===== config.mk =====
export PLATFORM = asap7
export DESIGN_NAME = rf_write_arbiter
export DESIGN_NICKNAME = d
export VERILOG_FILES = /design/src/rtl/rf_write_arbiter.sv
export SDC_FILE = /design/constraint.sdc
export NUM_CORES = 1
export LEC_CHECK = 0
export BUFFER_PORTS_ARGS = -buffer_cell BUFx2_ASAP7_75t_R
export CAP_MARGIN = 10
export CORE_MARGIN = 1.5
export CORE_UTILIZATION = 56
export CORNER = TC
export CTS_CLUSTER_DIAMETER = 10
export CTS_CLUSTER_SIZE = 30
export DETAILED_ROUTE_END_ITERATION = 8
export PLACE_DENSITY = 0.84
export SKIP_CTS_REPAIR_TIMING = 1
export SLEW_MARGIN = 20
export SYNTH_ARGS = -nofsm -noshare
export SYNTH_HDL_FRONTEND = slang
export SYNTH_SLANG_ARGS = --single-unit

===== constraint.sdc =====
# times in ps, capacitances in fF
create_clock -name clk -period 370 [get_ports clk]
set_clock_uncertainty 5 [all_clocks]
set_input_delay 74 -clock clk [delete_from_list [all_inputs] [get_ports clk]]
set_output_delay 74 -clock clk [all_outputs]
set_load 0.5 [all_outputs]

===== src/rtl/rf_write_arbiter.sv =====
// Two-source writeback arbiter for the decode-stage register file write port.
// Each source parks one write in a holding slot; round-robin picks one per cycle.
module rf_write_arbiter #(
   parameter int DATA_W = 32,
   parameter int IDX_W  = 5,
   parameter int CNT_W  = 16
) (
   input  logic              clk,
   input  logic              rst_n,
   input  logic              a_valid,
   output logic              a_ready,
   input  logic [IDX_W-1:0]  a_idx,
   input  logic [DATA_W-1:0] a_data,
   input  logic              b_valid,
   output logic              b_ready,
   input  logic [IDX_W-1:0]  b_idx,
   input  logic [DATA_W-1:0] b_data,
   output logic [IDX_W-1:0]  write_idx,
   output logic [DATA_W-1:0] write_data,
   output logic              rwrite,
   output logic [CNT_W-1:0]  conflict_cnt,
   output logic              busy
);

   typedef enum logic {
      SRC_A = 1'b0,
      SRC_B = 1'b1
   } src_e;

   logic              pend_a_q, pend_a_d;
   logic              pend_b_q, pend_b_d;
   logic [IDX_W-1:0]  idx_a_q, idx_a_d;
   logic [IDX_W-1:0]  idx_b_q, idx_b_d;
   logic [DATA_W-1:0] data_a_q, data_a_d;
   logic [DATA_W-1:0] data_b_q, data_b_d;
   src_e              last_q, last_d;
   logic              rwrite_q, rwrite_d;
   logic [IDX_W-1:0]  write_idx_q, write_idx_d;
   logic [DATA_W-1:0] write_data_q, write_data_d;
   logic [CNT_W-1:0]  cnt_q, cnt_d;

   logic              grant_a, grant_b;
   logic              acc_a, acc_b;
   logic [IDX_W-1:0]  gnt_idx;
   logic [DATA_W-1:0] gnt_data;

   // Grant looks only at the slots, so ready never depends on valid.
   always_comb begin
      grant_a = pend_a_q & (!pend_b_q | (last_q == SRC_B));
      grant_b = pend_b_q & (!pend_a_q | (last_q == SRC_A));
   end

   assign a_ready = !pend_a_q | grant_a;
   assign b_ready = !pend_b_q | grant_b;
   assign acc_a   = a_valid & a_ready;
   assign acc_b   = b_valid & b_ready;

   assign gnt_idx  = grant_a ? idx_a_q  : idx_b_q;
   assign gnt_data = grant_a ? data_a_q : data_b_q;

   always_comb begin
      pend_a_d     = pend_a_q;
      pend_b_d     = pend_b_q;
      idx_a_d      = idx_a_q;
      idx_b_d      = idx_b_q;
      data_a_d     = data_a_q;
      data_b_d     = data_b_q;
      last_d       = last_q;
      rwrite_d     = 1'b0;
      write_idx_d  = write_idx_q;
      write_data_d = write_data_q;
      cnt_d        = cnt_q;

      if (grant_a) begin
         pend_a_d = 1'b0;
         last_d   = SRC_A;
      end
      if (grant_b) begin
         pend_b_d = 1'b0;
         last_d   = SRC_B;
      end

      // A refill at the same edge as the grant keeps the slot occupied.
      if (acc_a) begin
         pend_a_d = 1'b1;
         idx_a_d  = a_idx;
         data_a_d = a_data;
      end
      if (acc_b) begin
         pend_b_d = 1'b1;
         idx_b_d  = b_idx;
         data_b_d = b_data;
      end

      // Writes to register 0 consume the grant but never reach the file.
      if ((grant_a | grant_b) && (gnt_idx != '0)) begin
         rwrite_d     = 1'b1;
         write_idx_d  = gnt_idx;
         write_data_d = gnt_data;
      end

      if (pend_a_q & pend_b_q && (cnt_q != {CNT_W{1'b1}}))
         cnt_d = cnt_q + CNT_W'(1);
   end

   always_ff @(posedge clk or negedge rst_n) begin
      if (!rst_n) begin
         pend_a_q     <= 1'b0;
         pend_b_q     <= 1'b0;
         idx_a_q      <= '0;
         idx_b_q      <= '0;
         data_a_q     <= '0;
         data_b_q     <= '0;
         last_q       <= SRC_B;
         rwrite_q     <= 1'b0;
         write_idx_q  <= '0;
         write_data_q <= '0;
         cnt_q        <= '0;
      end else begin
         pend_a_q     <= pend_a_d;
         pend_b_q     <= pend_b_d;
         idx_a_q      <= idx_a_d;
         idx_b_q      <= idx_b_d;
         data_a_q     <= data_a_d;
         data_b_q     <= data_b_d;
         last_q       <= last_d;
         rwrite_q     <= rwrite_d;
         write_idx_q  <= write_idx_d;
         write_data_q <= write_data_d;
         cnt_q        <= cnt_d;
      end
   end

   assign rwrite       = rwrite_q;
   assign write_idx    = write_idx_q;
   assign write_data   = write_data_q;
   assign conflict_cnt = cnt_q;
   assign busy         = pend_a_q | pend_b_q | rwrite_q;

endmodule


===== asap7_excerpts/config.mk =====
# Some lines of asap7/config.mk
# The design's config.mk overrides what is set with ?=.
export DONT_USE_CELLS          = *x1p*_ASAP7* *xp*_ASAP7*
export DONT_USE_CELLS          += SDF* ICG*
export PLACE_DENSITY ?= 0.60
export MIN_ROUTING_LAYER       ?= M2
export MIN_CLK_ROUTING_LAYER   ?= M4
export MAX_ROUTING_LAYER       ?= M7

===== asap7_excerpts/tech.lef =====
# Some lines of asap7/lef/asap7_tech_1x_201209.lef
LAYER M1
  TYPE ROUTING ;
  DIRECTION VERTICAL ;
  PITCH 0.036 ;
  WIDTH 0.018 ;
END M1
LAYER M2
  TYPE ROUTING ;
  DIRECTION HORIZONTAL ;
  WIDTH 0.018 ;
  PITCH 0.045 0.036 ;
END M2
LAYER M3
  TYPE ROUTING ;
  DIRECTION VERTICAL ;
  PITCH 0.036 ;
  WIDTH 0.018 ;
END M3
LAYER M4
  TYPE ROUTING ;
  DIRECTION HORIZONTAL ;
  PITCH 0.048 ;
  WIDTH 0.024 ;
END M4
LAYER M5
  TYPE ROUTING ;
  DIRECTION VERTICAL ;
  PITCH 0.048 ;
  WIDTH 0.024 ;
END M5
LAYER M6
  TYPE ROUTING ;
  DIRECTION HORIZONTAL ;
  PITCH 0.064 ;
  WIDTH 0.032 ;
END M6
LAYER M7
  TYPE ROUTING ;
  DIRECTION VERTICAL ;
  PITCH 0.064 ;
  WIDTH 0.032 ;
  TYPE ROUTING ;
  DIRECTION VERTICAL ;
END M7
# Some lines of asap7/lef/asap7sc7p5t_28_R_1x_220121a.lef
SITE asap7sc7p5t
  CLASS CORE ;
  SIZE 0.054 BY 0.270 ;
END asap7sc7p5t

===== asap7_excerpts/setRC.tcl =====
# Some lines of asap7/setRC.tcl
# Resistance in kohm and capacitance in fF, per um of wire. Final timing uses extracted values instead.
set_layer_rc -layer M2 -resistance 4.62311E-02 -capacitance 1.84542E-01
set_layer_rc -layer M3 -resistance 3.63251E-02 -capacitance 1.53955E-01
set_layer_rc -layer M4 -resistance 2.03083E-02 -capacitance 1.89434E-01
set_layer_rc -layer M5 -resistance 1.93005E-02 -capacitance 1.71593E-01
set_layer_rc -layer M6 -resistance 1.18619E-02 -capacitance 1.76146E-01
set_layer_rc -layer M7 -resistance 1.25311E-02 -capacitance 1.47030E-01
set_wire_rc -signal -resistance 3.23151E-02 -capacitance 1.73323E-01
set_wire_rc -clock -resistance 5.13971E-02 -capacitance 1.44549E-01

===== asap7_excerpts/cells.lib =====
/* Excerpt of the cell library that the flow read, with its values unchanged. It holds, for a
   selection of cell families, the type with the most instances after synthesis of run 1. It also
   covers part of the worst setup path after synthesis of run 1. Some of that path's arcs have their
   delay table, with only the index points near the path's slews and loads. Of an arc's conditions,
   only those that set its delay on the path are kept. The other tables are samples, cut to their
   first index points. All files have the units and conditions of the first. Everything else is left
   out. */
/* asap7/lib/NLDM/asap7sc7p5t_AO_RVT_TT_nldm_211120.lib.gz */
library (asap7sc7p5t_AO_RVT_TT_nldm_211120) {
  delay_model : table_lookup;
  capacitive_load_unit (1,ff);
  leakage_power_unit : "1pW";
  time_unit : "1ps";
  voltage_unit : "1V";
  nom_temperature : 25;
  nom_voltage : 0.7;
  operating_conditions (PVT_0P7V_25C) {
    process : 1;
    temperature : 25;
    voltage : 0.7;
  }
  power_lut_template (power_template_7x7_x1) {
    variable_1 : input_transition_time;
    variable_2 : total_output_net_capacitance;
  }
  cell (AO21x1_ASAP7_75t_R) {
    area : 0.08748;
    leakage_power () {
      value : 121.333;
    }
    pin (Y) {
      direction : output;
      function : "(A1 * A2) + (B)";
      internal_power () {
        related_pin : "B";
        when : "(!A1 * !A2)";
        rise_power (power_template_7x7_x1) {
          index_1 ("5, 10, 20");
          index_2 ("0.72, 1.44, 2.88");
          values ( \
            "0.101072, 0.105126, 0.108445", \
            "0.096912, 0.100737, 0.104178", \
            "0.092836, 0.0960597, 0.100402" \
          );
        }
      }
    }
    pin (A1) {
      direction : input;
      capacitance : 0.556025;
    }
    pin (A2) {
      direction : input;
      capacitance : 0.57002;
    }
    pin (B) {
      direction : input;
      capacitance : 0.570737;
    }
  }
}
/* asap7/lib/NLDM/asap7sc7p5t_OA_RVT_TT_nldm_211120.lib.gz */
library (asap7sc7p5t_OA_RVT_TT_nldm_211120) {
  lu_table_template (delay_template_7x7_x1) {
    variable_1 : input_net_transition;
    variable_2 : total_output_net_capacitance;
  }
  cell (OAI21x1_ASAP7_75t_R) {
    area : 0.11664;
    pin (Y) {
      direction : output;
      function : "(!A1 * !A2) + (!B)";
      timing () {
        related_pin : "A1";
        timing_sense : negative_unate;
        timing_type : combinational;
        cell_rise (delay_template_7x7_x1) {
          index_1 ("40, 80, 160");
          index_2 ("5.76, 11.52");
          values ( \
            "41.7025, 63.7443", \
            "54.438, 77.4349", \
            "72.1754, 102.44" \
          );
        }
      }
    }
    pin (A1) {
      direction : input;
      capacitance : 1.1124;
    }
    pin (A2) {
      direction : input;
      capacitance : 0.952497;
    }
    pin (B) {
      direction : input;
      capacitance : 1.25069;
    }
  }
}
/* asap7/lib/NLDM/asap7sc7p5t_SEQ_RVT_TT_nldm_220123.lib */
library (asap7sc7p5t_SEQ_RVT_TT_nldm_220123) {
  lu_table_template (delay_template_7x7) {
    variable_1 : input_net_transition;
    variable_2 : total_output_net_capacitance;
  }
  power_lut_template (passive_power_template_7x1) {
    variable_1 : input_transition_time;
  }
  cell (DFFASRHQNx1_ASAP7_75t_R) {
    area : 0.37908;
    leakage_power () {
      value : 288.555;
    }
    pin (QN) {
      direction : output;
      function : "IQN";
      timing () {
        related_pin : "CLK";
        timing_sense : non_unate;
        timing_type : rising_edge;
        cell_fall (delay_template_7x7) {
          index_1 ("5, 10");
          index_2 ("2.88, 5.76");
          values ( \
            "67.2161, 80.6453", \
            "68.9454, 82.3745" \
          );
        }
      }
    }
    pin (CLK) {
      direction : input;
      capacitance : 0.462899;
      internal_power () {
        when : "(!D * !RESETN * !SETN * !QN)";
        rise_power (passive_power_template_7x1) {
          index_1 ("5, 10, 20");
          values ( \
            "0.267014, 0.264108, 0.259228" \
          );
        }
      }
    }
    pin (D) {
      direction : input;
      capacitance : 0.561679;
    }
    pin (RESETN) {
      direction : input;
      capacitance : 0.73979;
    }
    pin (SETN) {
      direction : input;
      capacitance : 1.07945;
    }
    ff (IQN,IQNN) {
      clear : "!SETN";
      clocked_on : "CLK";
      next_state : "!D";
      preset : "!RESETN";
    }
  }
}
/* asap7/lib/NLDM/asap7sc7p5t_SIMPLE_RVT_TT_nldm_211120.lib.gz */
library (asap7sc7p5t_SIMPLE_RVT_TT_nldm_211120) {
  lu_table_template (delay_template_7x7_x1) {
    variable_1 : input_net_transition;
    variable_2 : total_output_net_capacitance;
  }
  cell (NOR2x1_ASAP7_75t_R) {
    area : 0.08748;
    leakage_power () {
      value : 82.0628;
    }
    pin (Y) {
      direction : output;
      function : "(!A * !B)";
    }
    pin (A) {
      direction : input;
      capacitance : 1.00136;
    }
    pin (B) {
      direction : input;
      capacitance : 1.01718;
    }
  }
  cell (OR5x1_ASAP7_75t_R) {
    area : 0.11664;
    pin (Y) {
      direction : output;
      function : "(A) + (B) + (C) + (D) + (E)";
      timing () {
        related_pin : "E";
        timing_sense : positive_unate;
        timing_type : combinational;
        cell_rise (delay_template_7x7_x1) {
          index_1 ("40, 80");
          index_2 ("1.44, 2.88");
          values ( \
            "33.9887, 40.048", \
            "42.8564, 49.0437" \
          );
        }
        cell_fall (delay_template_7x7_x1) {
          index_1 ("20, 40");
          index_2 ("1.44, 2.88, 5.76, 11.52");
          values ( \
            "52.9409, 60.2208, 72.0801, 92.6114", \
            "56.1852, 63.4548, 75.3126, 95.836" \
          );
        }
      }
    }
    pin (A) {
      direction : input;
      capacitance : 0.516661;
    }
    pin (B) {
      direction : input;
      capacitance : 0.469667;
    }
    pin (C) {
      direction : input;
      capacitance : 0.468006;
    }
    pin (D) {
      direction : input;
      capacitance : 0.468636;
    }
    pin (E) {
      direction : input;
      capacitance : 0.505944;
    }
  }
  cell (XNOR2x1_ASAP7_75t_R) {
    area : 0.17496;
    pin (Y) {
      direction : output;
      function : "(A * B) + (!A * !B)";
      timing () {
        related_pin : "B";
        timing_sense : positive_unate;
        timing_type : combinational;
        when : "A";
        cell_rise (delay_template_7x7_x1) {
          index_1 ("10, 20, 40");
          index_2 ("0.72, 1.44");
          values ( \
            "20.511, 22.589", \
            "22.8288, 24.8575", \
            "26.5616, 28.6793" \
          );
        }
      }
    }
    pin (A) {
      direction : input;
      capacitance : 1.51956;
    }
    pin (B) {
      direction : input;
      capacitance : 1.51635;
    }
  }
}

## After elaboration in Yosys (flattened, before gate mapping)

Cells that the tools add are included.
W data, S select, Z words.

| storage, ports and cells | value |
|---|---|
| input port bits | 78 |
| register bits | 131 |
| word-level logic and storage cells | 42 |
| output and inout bits | 57 |

| operators by class | value |
|---|---|
| equal/unequal tests | 1 |
| mux-type cells | 8 |
| $add $sub $neg | 1 |
| reductions and logical operators | 8 |
| bitwise operators | 13 |

Operators with widths:

| operator | count |
|---|---|
| $mux W32 | 1 |
| $add A16 B1 Y16 const B | 1 |
| $ne A16 B16 Y1 const B | 1 |
| $or A1 B1 Y1 | 7 |
| $mux W1 | 6 |
| $reduce_bool A2 Y1 | 3 |
| $and A1 B1 Y1 | 5 |
| $mux W5 | 1 |
| $reduce_bool A5 Y1 | 1 |
| $logic_and A1 B1 Y1 | 2 |
| $logic_not A1 Y1 | 2 |
| $not A1 Y1 | 1 |

## Logic depth before layout (Yosys ltp)

Gate-level depths: netlist of run 1.

| logic depth | value |
|---|---|
| word-level depth | 7 |
| depth in mapped cells | 8 |
| depth with buffers taken out | 5 |

## Least setup slack after synthesis of run 1

Ideal clock, no wire load.

| path | value |
|---|---|
| path kind | register to register |
| start point | register cnt_q[1], in the netlist conflict_cnt[1] |
| end point | register cnt_q[4], in the netlist conflict_cnt[4] |
| period minus slack after synthesis | 338.0 ps |
| required time | 340.8 ps |
| library setup time | 24.2 ps |
| cell stages (with the launch flop) | 6 |
| path slack | 32.0 ps |
| arrival | 308.8 ps |
| path buffers | 0 |
| cells stage by stage | DFFASRHQNx1 -> OR5x1 -> OR5x1 -> OAI21x1 -> OR5x1 -> XNOR2x1 |

| on the way | value |
|---|---|
| longest elaborated chain between the ends | 2 |
| elaborated cells between the ends (all ways) | 3 |
| classes of those cells | add/sub (1); eq/ne (1); reduce/logical (1) |

Ends and longest elaborated chain:

| element | line | RTL |
|---|---|---|
| start, declared | 40 | `logic [CNT_W-1:0] cnt_q, cnt_d;` |
| start signal, assigned | 130 | `cnt_q <= cnt_d;` |
| branches (longest 2 deep; another with $add A16 B1 Y16) | n/a |  |

Parallel ways; which one is timed is not known.
A chain may end at the register's enable or synchronous reset.

## Final worst setup path of run 1

| path | value |
|---|---|
| start point | register pend_a_q |
| end point | output port busy |

| on the way | value |
|---|---|
| longest elaborated chain between the ends | 2 |

Ends and longest elaborated chain:

| element | line | RTL |
|---|---|---|
| start, declared | 30 | `logic pend_a_q, pend_a_d;` |
| start signal, assigned | 120 | `pend_a_q <= pend_a_d;` |
| $or A1 B1 Y1 (2 in a row) | 138 | `assign busy = pend_a_q \| pend_b_q \| rwrite_q;` |
| end, declared | 22 | `output logic busy` |

No other way between the ends.

## Cells and area after synthesis of run 1, for the excerpt's cell types

Instances and area:

| library cell | count | area (um^2) |
|---|---|---|
| DFFASRHQNx1 | 131 | 49.659 |
| AO21x1 | 79 | 6.911 |
| NOR2x1 | 77 | 6.736 |
| OAI21x1 | 10 | 1.166 |
| OR5x1 | 5 | 0.583 |
| XNOR2x1 | 2 | 0.350 |
| other types (17) | 250 | 23.415 |
| all cells | 554 | 88.821 |

## Slew, load and delay along the worst setup path after synthesis of run 1

Ideal clock, no wire load.

| launch | value |
|---|---|
| path kind | register to register |
| launch clock arrival | 0.0 ps |

Arcs:

| library cell | pins | edge in and out | slew at the input (ps) | load (fF) | arc delay (ps) | arrival at the output (ps) |
|---|---|---|---|---|---|---|
| DFFASRHQNx1 | CLK -> QN | rise -> fall | 0.0 | 3.91 | 70.3 | 70.3 |
| OR5x1 | B -> Y | fall -> fall | 44.7 | 3.27 | 62.2 | 132.5 |
| OR5x1 | E -> Y | fall -> fall | 34.3 | 4.32 | 68.5 | 201.0 |
| OAI21x1 | A1 -> Y | fall -> rise | 41.0 | 6.66 | 45.5 | 246.4 |
| OR5x1 | E -> Y | rise -> rise | 67.2 | 1.51 | 40.3 | 286.7 |
| XNOR2x1 | B -> Y | rise -> rise | 18.9 | 0.56 | 22.1 | 308.8 |

| at the end point | value |
|---|---|
| arrival | 308.8 ps |
| required time | 340.8 ps |
| path slack | 32.0 ps |

==> results_dict.tcl, run 1 <==
set metrics [dict create \
    area_of_combinational_cells_with_multiple_inputs_um2 33.5 \
    hold_viol 0 \
    dp_hpwl_um 1340 \
    net-switching-power_uw 567 \
    dr.pass1.iters 4 \
    finalCritPeriodShare_pct 96.2 \
    ys_types 23 \
    cts_root_buffer "BUFx4" \
    insertedDiodeCount 0 \
    via_count_of_the_first_global_routing_pass 5821 \
    chipHeight_um 15.6 \
    drc_errors 0 \
    start_util_pct 56.8 \
    detail_route.wl_per_cell_um 2.03 \
    worstSkewPairLatency_ps 83 \
    timing.max_slew.rel_slack_pct 61.4 \
    worst-path-max-fanout 31 \
    cell_area_synth_um2 88.8 \
    clkSlewWorstSetupHoldPaths_ps 15 \
    grtUsageTotal_pct 9.56 \
    rsz0062_at_grt "no" \
    ys.flop_type "DFFASRHQNx1" \
    post-layout-total-power_uw 1710 \
    synth_area_per_cell_um2 0.160 \
    power_report.internal_total_uw 1140 \
    worst_slew_pin_slew_ps 124 \
    yosys.area.top_type "DFFASRHQNx1" \
    crit_end "busy" \
    detail-route-antenna-nets 0 \
    timing_max_transition_violations_final 0 \
    cts.sinks 131 \
    timing.critical_path.arrival_ps 277 \
    r2r-end "conflict_cnt[4]$_DFFE_PN0P_" \
    synth_top_cells_by_area "DFFASRHQNx1 (56%), AO21x1 (7.8%), NOR2x1 (7.6%)" \
    criticalPathCategory "reg2out" \
    synth_largest_type_area_fraction_pct 55.9 \
    rows 46 \
    hold_path_class "in2reg" \
    r2r.worst_path.cells 5 \
    timing.max_cap.violations 0 \
    setup_viol 0 \
    global_route.overflow_total 0 \
    placement.io_buffers 134 \
    grt_pass1_wl_um 3010 \
    share_clk_of_total_power_pct 24.2 \
    number_of_levels_in_the_clock_h_tree 4 \
    nets 895 \
    timing.rr.start "conflict_cnt[2]$_DFFE_PN0P_" \
    reg2reg_slack_ps 18 \
    leakagePower_uw 0.0689 \
    layout_min_cycle_time_ps 356 \
    fmax_mhz 2810 \
    io_pins 135 \
    critPathLaunchType "flop" \
    final-seq-area_um2 49.7 \
    nFillCells 729 \
    flow.area_growth_from_synthesis_pct 25.3 \
    power.combinational.fraction_pct 35.7 \
    timing.critical_path.from "pend_a_q$_DFFE_PN0P_" \
    detail_route.iter0.violations 214 \
    place.gp.congestion 0.572 \
    mostFrequentLayoutCells "BUFx2 (136), DFFASRHQNx1 (131), TIEHIx1 (131), AO21x1 (79), NOR2x1 (77)" \
    cp-end-kind "primary output" \
    die-width_um 15.6 \
    placeableCoreArea_um2 156 \
    cts_tree "done" \
    ff_latch_count_synth 131 \
    synth_sequential_area_ratio_pct 55.9 \
    route.vias.total 6223 \
    post-route-cell-area_um2 111 \
    cts_made_buffers 17 \
    power_per_cell_area_mw_per_mm2 15300 \
    swShare_pct 33.3 \
    synthesis.instances 554 \
    required_ps 291 \
    layout.cells.non_filler 921 \
    grt_start_max_net_pins 51 \
    sequentialPowerShare_pct 40.1 \
    most_common_cell_after_layout_fill_and_taps_aside "BUFx2" \
    drt_wl_total_um 1870 \
    routed_via_density 6.76 \
    run_status "completed" \
    post_route_cells_drive_above_1_share_pct 29.6 \
    placement.cell_area_um2 106 \
    synth-async-reset-ratio_pct 100 \
    die_area_um2 243 \
    placed_cells_incl_taps 888 \
    worst_ir_drop_vdd_v 0.00389 \
    bufs_on_longest_clock_path 2 \
    yosys_warnings 1 \
]
-- cells by family after synthesis --
| group | after synthesis | synth area share [%] |
|---|---|---|
| buffers and inverters | 100 | 6.30 |
| and+or+nand+nor | 148 | 14.9 |
| other | 1 | 0.0492 |
| xor gates and xnor gates | 8 | 1.48 |
| DFF | 131 | 55.9 |
| AOI/OAI and AO/OA | 166 | 21.4 |
-- stage by stage --
stage          setup TNS (ps)  utilization [%]  hold slack (ps)  setup WS [ps]
4_1_cts                 -10.9             71.1             3.92          -10.9
3_5_place_dp                0             67.9             52.2           17.5
2_1_floorplan               0                -             42.3           32.0
6_report                    0             71.2             6.38           14.1
3_3_place_gp                0             67.9             51.9           29.0
5_1_grt                     0             71.2            0.158          0.145
-- flip-flops by register name, indices dropped and copies added, names as in the netlist --
name	count
write_data	32
data_b_q	32
pend_b_q	1
data_a_q	32
conflict_cnt	16
pend_a_q	1
rwrite	1
write_idx	5
idx_a_q	5
idx_b_q	5
last_q	1
-- layout make-up --
| cell class | count | area share (%) |
|---|---|---|
| tie | 131 | 5.15 |
| clock inverter | 7 | 0.498 |
| sequential | 131 | 44.6 |
| timing repair buffer | 155 | 10.9 |
| clock buffer | 24 | 4.00 |
| inverter | 59 | 2.32 |
| tap | 92 | 2.41 |
| multi-input combinational | 322 | 30.1 |
-- layer usage --
layer  routed length (um)  GRT usage [%]
M2                    635           21.8
M3                    887           18.3
M4                    252           3.48
M5                     94           3.64
M6                      0              0
M7                      0              0
-- worst min path at each step --
| stage | from | end | slack (ps) | cells past startpoint |
|---|---|---|---|---|
| floorplan | rst_n | last_q$_DFFE_PN1P_ | 42 | 0 |
| global placement | write_idx[2]$_DFFE_PN0P_ | write_idx[2]$_DFFE_PN0P_ | 52 | 1 |
| detailed placement | write_data[3]$_DFFE_PN0P_ | write_data[3]$_DFFE_PN0P_ | 52 | 1 |
| CTS | a_data[4] | data_a_q[4]$_DFFE_PN0P_ | 4 | 2 |
| global route | b_idx[2] | idx_b_q[2]$_DFFE_PN0P_ | 0.2 | 2 |
| finish | b_idx[2] | idx_b_q[2]$_DFFE_PN0P_ | 6 | 2 |
-- cell usage after synthesis (3+ instances only) --
| library cell | instances |
|---|---|
| INVx1 | 59 |
| OAI22x1 | 33 |
| DFFASRHQNx1 | 131 |
| AND2x2 | 44 |
| OAI21x1 | 10 |
| NOR2x1 | 77 |
| XNOR2x2 | 6 |
| BUFx2 | 39 |
| AO221x1 | 36 |
| NAND2x1 | 3 |
| OR5x1 | 5 |
| OR4x1 | 4 |
| OR3x1 | 10 |
| AO21x1 | 79 |
| OA21x2 | 4 |
-- worst max-delay path, stage by stage, from the launching register on --
cell	delay [ps]
DFFASRHQNx1	70
BUFx3	47
AND2x2	39
NAND2x1	16
BUFx2	22
-- power by group through the flow --
| stage | logic (uW) | registers [uW] | clock network (uW) |
|---|---|---|---|
| 2_1_floorplan | 454 | 676 | 0 |
| 5_1_grt | 642 | 691 | 431 |
| 3_3_place_gp | 597 | 687 | 0 |
| 3_5_place_dp | 605 | 691 | 0 |
| 4_1_cts | 608 | 684 | 416 |
| 6_report | 608 | 683 | 413 |
No activity file was read; power rests on OpenSTA's default activity.
==> run 2: changes to the inputs <==
--- a/config.mk
+++ b/config.mk
@@ -10,6 +10,7 @@
 export CORE_MARGIN = 1.5
 export CORE_UTILIZATION = 56
 export CORNER = TC
+export CTS_BUF_LIST = BUFx8_ASAP7_75t_R BUFx16f_ASAP7_75t_R
 export CTS_CLUSTER_DIAMETER = 10
 export CTS_CLUSTER_SIZE = 30
 export DETAILED_ROUTE_END_ITERATION = 8
==> run 2 against run 1 <==
  * Power rose by 7.0%
  * Sequential power barely moved
  * Clock-buffer cell count fell by 4
  * Register-to-register slack barely moved
  * Via count fell by 0.67%
  * Non-clock buffer count did not move
  * Largest power group unchanged
  * Cell count did not move
==> results_dict.tcl, run 2 (synthesized netlist as in run 1, its figures left out) <==
set metrics [dict create \
    post-route-cell-area_um2 113 \
    criticalPathCategory "reg2reg" \
    chipHeight_um 15.6 \
    drc_errors 0 \
    worst_slew_pin_slew_ps 126 \
    insertedDiodeCount 0 \
    cts_made_buffers 17 \
    setup_tns_ps 0 \
    via_count_of_the_first_global_routing_pass 5890 \
    critPathLaunchType "flop" \
    worst_hold_slack_ps 13.0 \
    post_route_cells_drive_above_1_share_pct 29.3 \
    number_of_levels_in_the_clock_h_tree 4 \
    worst_ir_drop_vdd_v 0.00457 \
    hold_viol 0 \
    placement.cell_area_um2 106 \
    die-width_um 15.6 \
    power_per_cell_area_mw_per_mm2 16200 \
    worst-path-max-fanout 10 \
    worstSkewPairLatency_ps 77 \
    detail-route-antenna-nets 0 \
    timing.max_cap.violations 0 \
    timing.max_slew.rel_slack_pct 60.8 \
    required_ps 424 \
    leakagePower_uw 0.0718 \
    hold_path_class "in2reg" \
    route.vias.total 6181 \
    layout.cells.non_filler 921 \
    clkSlewWorstSetupHoldPaths_ps 12 \
    detail_route.wl_per_cell_um 2.05 \
    die_area_um2 243 \
    nets 895 \
    layout_min_cycle_time_ps 351 \
    cts.sinks 131 \
    placement.io_buffers 134 \
    most_common_cell_after_layout_fill_and_taps_aside "BUFx2" \
    finalCritPeriodShare_pct 94.8 \
    start_util_pct 56.8 \
    cp-end-kind "flop" \
    cts_tree "done" \
    rows 46 \
    run_status "completed" \
    detail_route.iter0.violations 216 \
    io_pins 135 \
    timing_max_transition_violations_final 0 \
    routed_via_density 6.71 \
    setup_viol 0 \
    flow.area_growth_from_synthesis_pct 27.1 \
    grtUsageTotal_pct 9.67 \
    bufs_on_longest_clock_path 2 \
    drt_wl_total_um 1890 \
    placed_cells_incl_taps 888 \
    timing.critical_path.arrival_ps 405 \
    grt_pass1_wl_um 3040 \
    mostFrequentLayoutCells "BUFx2 (133), DFFASRHQNx1 (131), TIEHIx1 (131), AO21x1 (79), NOR2x1 (77)" \
    dpl_worst_slack_ps 17.5 \
    final_critical_path_setup_slack_ps 19.3 \
    global_route.overflow_total 0 \
    rsz0062_at_grt "no" \
    dr.pass1.iters 4 \
    dp_hpwl_um 1340 \
    cts_root_buffer "BUFx8" \
    grt_start_max_net_pins 51 \
    fmax_mhz 2850 \
    placeableCoreArea_um2 156 \
    place.gp.congestion 0.572 \
]
run 2: changes by cell type in the layout (fill, tap and decap cells not counted):
cell and change:
INVx1 +2, BUFx10 -18, INVx2 +2, BUFx8 +1
BUFx16f +16, BUFx2 -3, BUFx4 -1, BUFx3 +1
run 2: worst paths after layout:
path | startpoint | endpoint | slack (ps) | cells past startpoint
min in group asynchronous | rst_n | data_b_q[29]$_DFFE_PN0P_ | 16 | 1
worst min register to register | write_data[26]$_DFFE_PN0P_ | write_data[26]$_DFFE_PN0P_ | 52 | 1
worst max-delay path | conflict_cnt[2]$_DFFE_PN0P_ | conflict_cnt[4]$_DFFE_PN0P_ | 19 | 5
worst min-delay path | b_data[23] | data_b_q[23]$_DFFE_PN0P_ | 13 | 2
worst max register to register | conflict_cnt[2]$_DFFE_PN0P_ | conflict_cnt[4]$_DFFE_PN0P_ | 19 | 5
max in group asynchronous | rst_n | data_a_q[13]$_DFFE_PN0P_ | 228 | 2
run 2: worst max-delay path, stage by stage (launching register included):
cell and delay (ps):
DFFASRHQNx1 68, OR5x1 65, OR5x1 73, OAI21x1 54, OR5x1 44, XNOR2x1 23
run 2: through the flow:
| step | power (uW) | util [%] |
|---|---|---|
| 6_report | 1820 | 72.2 |
| 3_3_place_gp | 1280 | 67.9 |
| 4_1_cts | 1820 | 72.1 |
| 2_1_floorplan | 1130 | - |
| 3_5_place_dp | 1300 | 67.9 |
| 5_1_grt | 1880 | 72.2 |
run 2: layer usage:
metal	part of all wire (%)	wire length, um	vias to the layer above	GRT usage (%)
M1	-	-	2273	-
M2	34	636	3324	21.9
M3	48	911	496	18.8
M4	13	253	88	3.38
M5	4.7	89	0	3.64
M6	0	0	0	0
M7	0	0	-	0
run 2: layout make-up:
cell class	count	area, um2
tie cells	131	5.73
inverters	59	2.58
fillers	711	43.4
repair buffers	155	12.1
clock buffers	20	5.83
clock inverters	11	0.758
flip-flops and latches	131	49.7
well taps	92	2.68
multi-input cells	322	33.5
run 2: power by group:
group	leakage, uW	switching (uW)	internal [uW]	total (uW)
sequential	0.0225	110	575	685
clock	0.00991	188	340	529
combinational	0.0394	296	314	610
total	0.0718	594	1230	1820
==> run 3: changes to the inputs <==
--- a/config.mk
+++ b/config.mk
@@ -8,13 +8,13 @@
 export BUFFER_PORTS_ARGS = -buffer_cell BUFx2_ASAP7_75t_R
 export CAP_MARGIN = 10
 export CORE_MARGIN = 1.5
-export CORE_UTILIZATION = 56
+export CORE_UTILIZATION = 30
 export CORNER = TC
 export CTS_BUF_LIST = BUFx8_ASAP7_75t_R BUFx16f_ASAP7_75t_R
 export CTS_CLUSTER_DIAMETER = 10
 export CTS_CLUSTER_SIZE = 30
 export DETAILED_ROUTE_END_ITERATION = 8
-export PLACE_DENSITY = 0.84
+export PLACE_DENSITY = 0.52
 export SKIP_CTS_REPAIR_TIMING = 1
 export SLEW_MARGIN = 20
 export SYNTH_ARGS = -nofsm -noshare
==> run 3 against run 2 <==
  * Design area is 1.3% higher
  * Largest power group unchanged
  * Largest cell class unchanged
  * Core utilization down 33 points
  * Clock power about the same
  * Die area is 68% higher
  * First-iteration DRC count increased by 2.8%
  * Critical path depth decreased by 2
  * Wire length grew 10%
  * Hold slack lost 10 ps
==> results_dict.tcl, run 3 (synthesized netlist as in run 1, its figures left out) <==
set metrics [dict create \
    detail-route-antenna-nets 0 \
    timing.max_slew.rel_slack_pct 26.9 \
    routed_via_density 6.30 \
    placement.io_buffers 134 \
    post_route_cells_drive_above_1_share_pct 29.9 \
    leakagePower_uw 0.0726 \
    worstSkewPairLatency_ps 78 \
    rows 63 \
    slowest_delay_ps 77 \
    timing.critical_path.cells "BUFx3 -> OR3x1 -> BUFx2" \
    die-width_um 20.2 \
    chipHeight_um 20.2 \
    grtUsageTotal_pct 6.39 \
    detail_route.wl_per_cell_um 2.17 \
    layout.cells.non_filler 961 \
    run_status "completed" \
    bufs_on_longest_clock_path 2 \
    global_route.overflow_total 0 \
    clkSlewWorstSetupHoldPaths_ps 12 \
    cts_tree "done" \
    worst_hold_slack_ps 2.77 \
    setup_viol 0 \
    criticalPathCategory "reg2out" \
    drt_wl_total_um 2080 \
    die_area_um2 408 \
    worst_slew_pin_slew_ps 234 \
    timing.critical_path.arrival_ps 272 \
    nFillCells 1507 \
    dp_hpwl_um 1520 \
    drc_errors 0 \
    via_count_of_the_first_global_routing_pass 5752 \
    slowest_stage "DFFASRHQNx1" \
    worst_ir_drop_vdd_v 0.00501 \
    dr.pass1.iters 4 \
    required_ps 291 \
    start_util_pct 30.4 \
    critical-path-top-delay-family "flip-flops" \
    nets 900 \
    hold_path_class "in2async" \
    fmax_mhz 2850 \
    route.vias.total 6057 \
    setup_tns_ps 0 \
    place.gp.congestion 0.519 \
    hold_viol 0 \
    worst-path-max-fanout 19 \
    placeableCoreArea_um2 292 \
    critical_path.n_buffers_inverters 2 \
    detail_route.iter0.violations 222 \
    timing.max_cap.violations 0 \
    cts_root_buffer "BUFx8" \
    finalCritPeriodShare_pct 95.0 \
    timing_max_transition_violations_final 0 \
    dpl_worst_slack_ps 19.3 \
    grt_start_max_net_pins 63 \
    critPathLaunchType "flop" \
    number_of_levels_in_the_clock_h_tree 4 \
    flow.area_growth_from_synthesis_pct 28.8 \
    insertedDiodeCount 0 \
    placed_cells_incl_taps 929 \
    most_common_cell_after_layout_fill_and_taps_aside "BUFx2" \
    cts_made_buffers 17 \
    rsz0062_at_grt "no" \
    power_per_cell_area_mw_per_mm2 16000 \
    final_critical_path_setup_slack_ps 18.5 \
    io_pins 135 \
    cts.sinks 131 \
    grt_pass1_wl_um 3230 \
    mostFrequentLayoutCells "BUFx2 (133), DFFASRHQNx1 (131), TIEHIx1 (131), AO21x1 (79), NOR2x1 (77)" \
    cp-end-kind "primary output" \
    layout_min_cycle_time_ps 351 \
]
run 3: cell count changes in the layout (fill, tap and decap cells not counted), sizes merged:
| cell | delta |
|---|---|
| BUF | +3 |
| INV | +3 |
run 3: metal layers:
layer	up-vias	track usage [%]	wire, um
M1	2285	-	-
M6	0	0	0
M3	300	12.2	979
M4	86	2.64	162
M2	3386	14.3	845
M5	0	2.33	95
M7	-	0	0
run 3: worst paths after layout:
kind,from,endpoint,slack [ps],cells past startpoint
max reg2reg,conflict_cnt[2]$_DFFE_PN0P_,conflict_cnt[4]$_DFFE_PN0P_,19,5
min,rst_n,data_b_q[28]$_DFFE_PN0P_,3,1
min in group clk,b_data[27],data_b_q[27]$_DFFE_PN0P_,11,2
max,pend_a_q$_DFFE_PN0P_,a_ready,19,3
min reg2reg,write_idx[0]$_DFFE_PN0P_,write_idx[0]$_DFFE_PN0P_,51,1
max in group asynchronous,rst_n,data_a_q[16]$_DFFE_PN0P_,204,2
run 3: area by class of cell:
class	instances	area, um2	share of cell area, %
clock buffer	18	5.48	4.79
timing repair buffer	160	12.7	11.1
inverter	59	2.58	2.26
tap	126	3.67	3.21
multi-input combinational	322	33.5	29.3
tie	131	5.73	5.01
clock inverter	14	1.08	0.943
sequential	131	49.7	43.4
run 3: power breakdown:
group | switching (uW) | total, uW | internal [uW]
registers | 107 | 682 | 575
logic | 295 | 614 | 319
clock network | 204 | 532 | 328
run 3: stage by stage:
step           area [um2]  total power, uW  util, %
2_1_floorplan        94.5             1130        -
3_3_place_gp          108             1310     36.9
3_5_place_dp          108             1310     36.9
4_1_cts               114             1850     39.2
5_1_grt               114             1900     39.2
6_report              114             1830     39.2
